### src/rtl/systolic_pkg.sv
// Shared definitions for the NxN output-stationary systolic matrix multiplier.
package systolic_pkg;

  localparam int unsigned DefN  = 3;
  localparam int unsigned DefDW = 8;
  localparam int unsigned DefKW = 8;

  typedef enum logic [1:0] {
    StIdle,
    StLoad,
    StFlush,
    StDrain
  } state_e;

endpackage

### src/rtl/pe_acc.sv
// Processing element: registers operands through to its neighbours and accumulates
// the unsigned product of its current inputs.
module pe_acc #(
  parameter int unsigned DW = 8,
  parameter int unsigned AW = 24
) (
  input  logic          clk,
  input  logic          reset,
  input  logic          i_clr,
  input  logic [DW-1:0] i_a,
  input  logic [DW-1:0] i_b,
  output logic [DW-1:0] o_a,
  output logic [DW-1:0] o_b,
  output logic [AW-1:0] o_acc
);

  logic [DW-1:0]   r_a;
  logic [DW-1:0]   r_b;
  logic [AW-1:0]   r_acc;
  logic [2*DW-1:0] w_prod;

  assign w_prod = {{DW{1'b0}}, i_a} * {{DW{1'b0}}, i_b};

  always_ff @(posedge clk or posedge reset) begin
    if (reset) begin
      r_a   <= '0;
      r_b   <= '0;
      r_acc <= '0;
    end else if (i_clr) begin
      r_a   <= '0;
      r_b   <= '0;
      r_acc <= '0;
    end else begin
      r_a   <= i_a;
      r_b   <= i_b;
      r_acc <= r_acc + AW'(w_prod);
    end
  end

  assign o_a   = r_a;
  assign o_b   = r_b;
  assign o_acc = r_acc;

endmodule

### src/rtl/systolic_array_nxn.sv
// NxN systolic matrix multiplier: streams K columns of A / rows of B through skewed
// lines into a PE grid, then drains C in raster order over a valid/ready port.
module systolic_array_nxn
  import systolic_pkg::*;
#(
  parameter int unsigned N  = DefN,
  parameter int unsigned DW = DefDW,
  parameter int unsigned KW = DefKW,
  parameter int unsigned AW = 2 * DW + KW
) (
  input  logic                 clk,
  input  logic                 reset,
  input  logic                 start,
  input  logic [KW-1:0]        k_len,
  input  logic                 in_valid,
  output logic                 in_ready,
  input  logic [N*DW-1:0]      a_vec,
  input  logic [N*DW-1:0]      b_vec,
  output logic                 out_valid,
  input  logic                 out_ready,
  output logic [AW-1:0]        out_data,
  output logic [$clog2(N)-1:0] out_row,
  output logic [$clog2(N)-1:0] out_col,
  output logic                 busy,
  output logic                 done
);

  localparam int unsigned IW = $clog2(N);
  localparam int unsigned FW = $clog2(2 * N);
  localparam logic [FW-1:0] FlushLast = FW'(2 * N - 2);
  localparam logic [IW-1:0] IdxLast   = IW'(N - 1);

  state_e          r_state;
  state_e          w_state_nxt;
  logic [KW-1:0]   r_cnt;
  logic [FW-1:0]   r_flush;
  logic [IW-1:0]   r_row;
  logic [IW-1:0]   r_col;
  logic            w_start;
  logic            w_accept;
  logic            w_last;

  logic [DW-1:0]   w_a_h [N][N+1];
  logic [DW-1:0]   w_b_v [N+1][N];
  logic [AW-1:0]   w_acc [N][N];

  assign w_start  = (r_state == StIdle) && start;
  assign w_accept = in_valid && in_ready;
  assign w_last   = (r_row == IdxLast) && (r_col == IdxLast);
  assign busy     = (r_state != StIdle);

  always_comb begin
    w_state_nxt = r_state;
    in_ready    = 1'b0;
    out_valid   = 1'b0;
    done        = 1'b0;
    case (r_state)
      StIdle: begin
        if (start) w_state_nxt = (k_len == '0) ? StDrain : StLoad;
      end
      StLoad: begin
        in_ready = 1'b1;
        if (in_valid && (r_cnt == KW'(1))) w_state_nxt = StFlush;
      end
      StFlush: begin
        if (r_flush == '0) w_state_nxt = StDrain;
      end
      StDrain: begin
        out_valid = 1'b1;
        if (out_ready && w_last) begin
          done        = 1'b1;
          w_state_nxt = StIdle;
        end
      end
      default: w_state_nxt = StIdle;
    endcase
  end

  always_ff @(posedge clk or posedge reset) begin
    if (reset) begin
      r_state <= StIdle;
      r_cnt   <= '0;
      r_flush <= '0;
      r_row   <= '0;
      r_col   <= '0;
    end else begin
      r_state <= w_state_nxt;
      if (w_start) begin
        r_cnt <= k_len;
      end else if (w_accept) begin
        r_cnt <= r_cnt - KW'(1);
      end
      // Flush counter runs 2N-2 down to 0, giving 2N-1 cycles of zero injection.
      if ((r_state == StLoad) && (w_state_nxt == StFlush)) begin
        r_flush <= FlushLast;
      end else if ((r_state == StFlush) && (r_flush != '0)) begin
        r_flush <= r_flush - FW'(1);
      end
      if (out_valid && out_ready) begin
        if (r_col == IdxLast) begin
          r_col <= '0;
          r_row <= w_last ? '0 : r_row + IW'(1);
        end else begin
          r_col <= r_col + IW'(1);
        end
      end
    end
  end

  // Skew lines: row i of A and column i of B are delayed i cycles; idle cycles inject zeros.
  for (genvar gi = 0; gi < N; gi++) begin : g_skew
    logic [DW-1:0] w_a_src;
    logic [DW-1:0] w_b_src;

    assign w_a_src = w_accept ? a_vec[gi*DW +: DW] : '0;
    assign w_b_src = w_accept ? b_vec[gi*DW +: DW] : '0;

    if (gi == 0) begin : g_direct
      assign w_a_h[gi][0] = w_a_src;
      assign w_b_v[0][gi] = w_b_src;
    end else begin : g_delay
      logic [DW-1:0] r_a_sk [gi];
      logic [DW-1:0] r_b_sk [gi];

      always_ff @(posedge clk or posedge reset) begin
        if (reset) begin
          for (int d = 0; d < gi; d++) begin
            r_a_sk[d] <= '0;
            r_b_sk[d] <= '0;
          end
        end else begin
          r_a_sk[0] <= w_a_src;
          r_b_sk[0] <= w_b_src;
          for (int d = 1; d < gi; d++) begin
            r_a_sk[d] <= r_a_sk[d-1];
            r_b_sk[d] <= r_b_sk[d-1];
          end
        end
      end

      assign w_a_h[gi][0] = r_a_sk[gi-1];
      assign w_b_v[0][gi] = r_b_sk[gi-1];
    end
  end

  for (genvar gi = 0; gi < N; gi++) begin : g_row
    for (genvar gj = 0; gj < N; gj++) begin : g_col
      pe_acc #(
        .DW(DW),
        .AW(AW)
      ) u_pe (
        .clk   (clk),
        .reset (reset),
        .i_clr (w_start),
        .i_a   (w_a_h[gi][gj]),
        .i_b   (w_b_v[gi][gj]),
        .o_a   (w_a_h[gi][gj+1]),
        .o_b   (w_b_v[gi+1][gj]),
        .o_acc (w_acc[gi][gj])
      );
    end
  end

  // Accumulators see only zeros during DRAIN, so the selected element stays stable.
  assign out_data = out_valid ? w_acc[r_row][r_col] : '0;
  assign out_row  = r_row;
  assign out_col  = r_col;

endmodule

### config.mk
export PLATFORM = ihp-sg13g2
export DESIGN_NAME = systolic_array_nxn
export DESIGN_NICKNAME = d
export VERILOG_FILES = /design/src/rtl/systolic_pkg.sv /design/src/rtl/pe_acc.sv /design/src/rtl/systolic_array_nxn.sv
export SDC_FILE = /design/constraint.sdc
export NUM_CORES = 2
export LEC_CHECK = 0
export BUFFER_PORTS_ARGS = -buffer_cell sg13g2_buf_2
export CAP_MARGIN = 25
export CORE_MARGIN = 18
export CORE_UTILIZATION = 45
export DETAILED_ROUTE_END_ITERATION = 10
export GPL_TIMING_DRIVEN = 0
export HOLD_SLACK_MARGIN = 0.06
export PLACE_DENSITY = 0.58
export SYNTH_ARGS = -nofsm -noshare
export SYNTH_HDL_FRONTEND = slang
export SYNTH_SLANG_ARGS = --single-unit
export TNS_END_PERCENT = 10
### constraint.sdc
create_clock -name clk -period 7.5 [get_ports clk]
set_input_delay 0.375 -clock clk [delete_from_list [all_inputs] [get_ports clk]]
set_output_delay 0.375 -clock clk [all_outputs]
set_load 0.05 [all_outputs]
==> impl_metrics.ini <==
[routing]
drtPass1Iterations = 5
finalWirelength_mm = 216.9
avgRoutedWirePerCell_um = 28.10
drtAntennaViolNets = 0
vias = 48580
viasPerCell = 6.294
drc = 0
drt_iter0_drc = 3190

[worst_setup_path]
reg2reg_slack_ps = 2400
rr_worst_depth = 34
slowest_delay_ps = 390
r2r_end = g_row[0].g_col[0].u_pe.o_acc[23]
cp.required_ps = 7670
cp-end-kind = flop
cp_slowest_cell = nor4_2
rr_startpoint = r_state[1]
cp_max_fo = 8
cp-start-kind = flop
critPathLaunch = r_state[1]
cpMostUsedCell = buf_1
worstPathArrival_ps = 5260
path_class = reg2reg

[timing]
fin_tns_setup_ps = 0
fin_crit_sh_pct = 67.94
hold_viol = 0
max_freq_mhz = 196.3
tightest_slew_ps = 498.9
finalSetupViolCount = 0
whs_ps = 188.7
drv_fanout = 0
fin_crit_ps = 5096
relSlewSlack_pct = 80.10
drv_slew = 0
skew_ps = 10.45
rsz0062_at_grt = false

[clocking]
cts_made_buffers = 57
clkLatencyLatePin_ps = 300
cts_sinks = 377
postCtsSetupBuffers = 0
max-clock-path-buffers = 3
clk_pin_slew_ps = 30
ctsHoldBuffers = 0
cts_resized = 0
cts_max_level = 3
cts_tree = built
cts-root-buf = buf_16

[yosys]
yosysMostFrequentCell = nand2_1
synth_cells = 7251
syn_avg_cell_area_um2 = 11.94
yosysWarnings = 1
syn_area_um2 = 86570
yosysTopAreaCell = dfrbpq_1
synthFlopType = dfrbpq_1
yosys-top-cells-count = 957 x nand2_1, 864 x xnor2_1, 684 x nor2_1
synthTopCellsByArea = dfrbpq_1 21%, xnor2_1 14%, nand2_1 8.0%
syn_nets = 7312
synth.distinct_cells = 38
synth-seq-area-share_pct = 21.34
ys_ff_latch = 377
synth_top_area_share_pct = 21.34

[layout]
layout.cells.non_filler = 7719
fillers = 11860
ff_latch_area_um2 = 18470
finalNetCount = 7780
area_delta_synth_final_pct = 6.636
antenna_cells = 0
multiInputGateArea_um2 = 58730
drive_gt1_share_pct = 5.946
design_area_um2 = 92310
post-route-util_pct = 48.46

[global_route]
grt.total_usage_pct = 12.19
overflow = 0
grt_first_pass_wirelength_mm = 326.3
antenna_found_initial = 2
grt_max_degree = 9
grt_pass1_vias = 47030

[hold_path]
min_from = g_skew[2].g_delay.r_b_sk[10]
holdPathStages = 0
hp-class = reg2reg
hold_end = g_skew[2].g_delay.r_b_sk[2]

[floorplan]
ios = 93
start_util_pct = 45.44
die_h_um = 474.6
core_um2 = 190500
tap-cell-count = 0
die_w_um = 474.6
rows = 115
dieArea_um2 = 225200

[placement]
hpwl_mm = 180.3
place_area_um2 = 89670
port_buffers = 77
dp.cells = 7660
globalplace.congestion = 0.5023

[run_status]
outcome = finished clean

[pwr]
pwr_density_cell_nw_per_um2 = 138.7
p_leak_uw = 6.518
peakVddDrop_mv = 4.019

[flow_run]
drv_cap = 0
## state kept, by name, indices dropped and copies added (netlist names)
| register | cells |
|---|---|
| g_skew.g_delay.r_a_sk | 24 |
| r_state | 2 |
| g_row.g_col.u_pe.o_b | 48 |
| r_cnt | 8 |
| out_col | 2 |
| g_row.g_col.u_pe.o_a | 48 |
| g_skew.g_delay.r_b_sk | 24 |
| g_row.g_col.u_pe.o_acc | 216 |
| out_row | 2 |
| r_flush | 3 |
## cells by family after synthesis
| group | Yosys count | synth area share [%] |
|---|---|---|
| muxes | 88 | 1.983 |
| xor gates and xnor gates | 1189 | 19.94 |
| AOI/OAI and AO/OA | 1460 | 16.97 |
| DFF | 377 | 21.34 |
| and+or+nand+nor | 2988 | 28.95 |
| buffers and inverters | 1149 | 10.83 |
## where the power goes
group          total [uW]  switching, uW  internal, uW
registers            3960            216          3740
logic                7040           4270          2770
clock network        1810            676          1130
total               12800           5160          7630
## how the worst max path moves through the flow
stage | endpoint | cells after the start
4_1_cts | g_row[0].g_col[0].u_pe.o_acc[23] | 34
3_3_place_gp | g_row[2].g_col[1].u_pe.o_acc[6] | 2
2_1_floorplan | g_row[0].g_col[0].u_pe.o_a[0] | 1
3_5_place_dp | g_row[0].g_col[0].u_pe.o_acc[23] | 34
5_1_grt | g_row[0].g_col[0].u_pe.o_acc[23] | 34
6_report | g_row[0].g_col[0].u_pe.o_acc[23] | 34
## layout by cell type (no fill, tap or decap), types with 30 or more instances in the layout
master,synthesis,final
a21o_1,116,116
a21oi_1,417,417
a221oi_1,116,116
a22oi_1,197,197
and2_1,306,306
and3_1,43,43
buf_1,607,939
buf_16,3,61
buf_2,182,259
buf_4,76,76
buf_8,30,30
dfrbpq_1,377,377
inv_1,250,251
mux2_1,82,82
nand2_1,957,957
nand2b_1,132,132
nand3_1,223,223
nand4_1,115,115
nor2_1,684,684
nor2b_1,103,103
nor3_1,135,135
nor4_1,32,32
o21ai_1,607,607
or2_1,144,144
or3_1,40,40
xnor2_1,864,864
xor2_1,325,325
## metal layers
metal,part of all wire [%],wire [um],track usage (%)
Metal2,48,103100,28.05
Metal5,0.35,760,0.1521
Metal4,6.0,13090,0.7707
Metal3,46,99890,20.50
## critical path: cells and delay by family (launching register included)
| kind | cells | cell delay [ps] |
|---|---|---|
| buf+inv | 17 | 2620 |
| xor+xnor | 2 | 330 |
| flops | 1 | 170 |
| simple gates | 8 | 1050 |
| compound gates | 7 | 770 |
## final cells by class
| type | count | area share (%) |
|---|---|---|
| multi-input combinational | 5725 | 63.62 |
| sequential | 377 | 20.01 |
| buffer | 898 | 8.670 |
| timing repair buffer | 409 | 3.367 |
| clock buffer | 58 | 2.850 |
| inverter | 251 | 1.482 |
| clock inverter | 1 | 0.005897 |
## stage by stage
step / power (uW) / worst slack, ps
CTS: 12790 / 2342
floorplan: 9174 / 572.7
global placement: 10800 / -2998
finish: 12800 / 2404
detailed placement: 10960 / 2221
global route: 13650 / 1942
No activity file was read; power rests on OpenSTA's default activity.
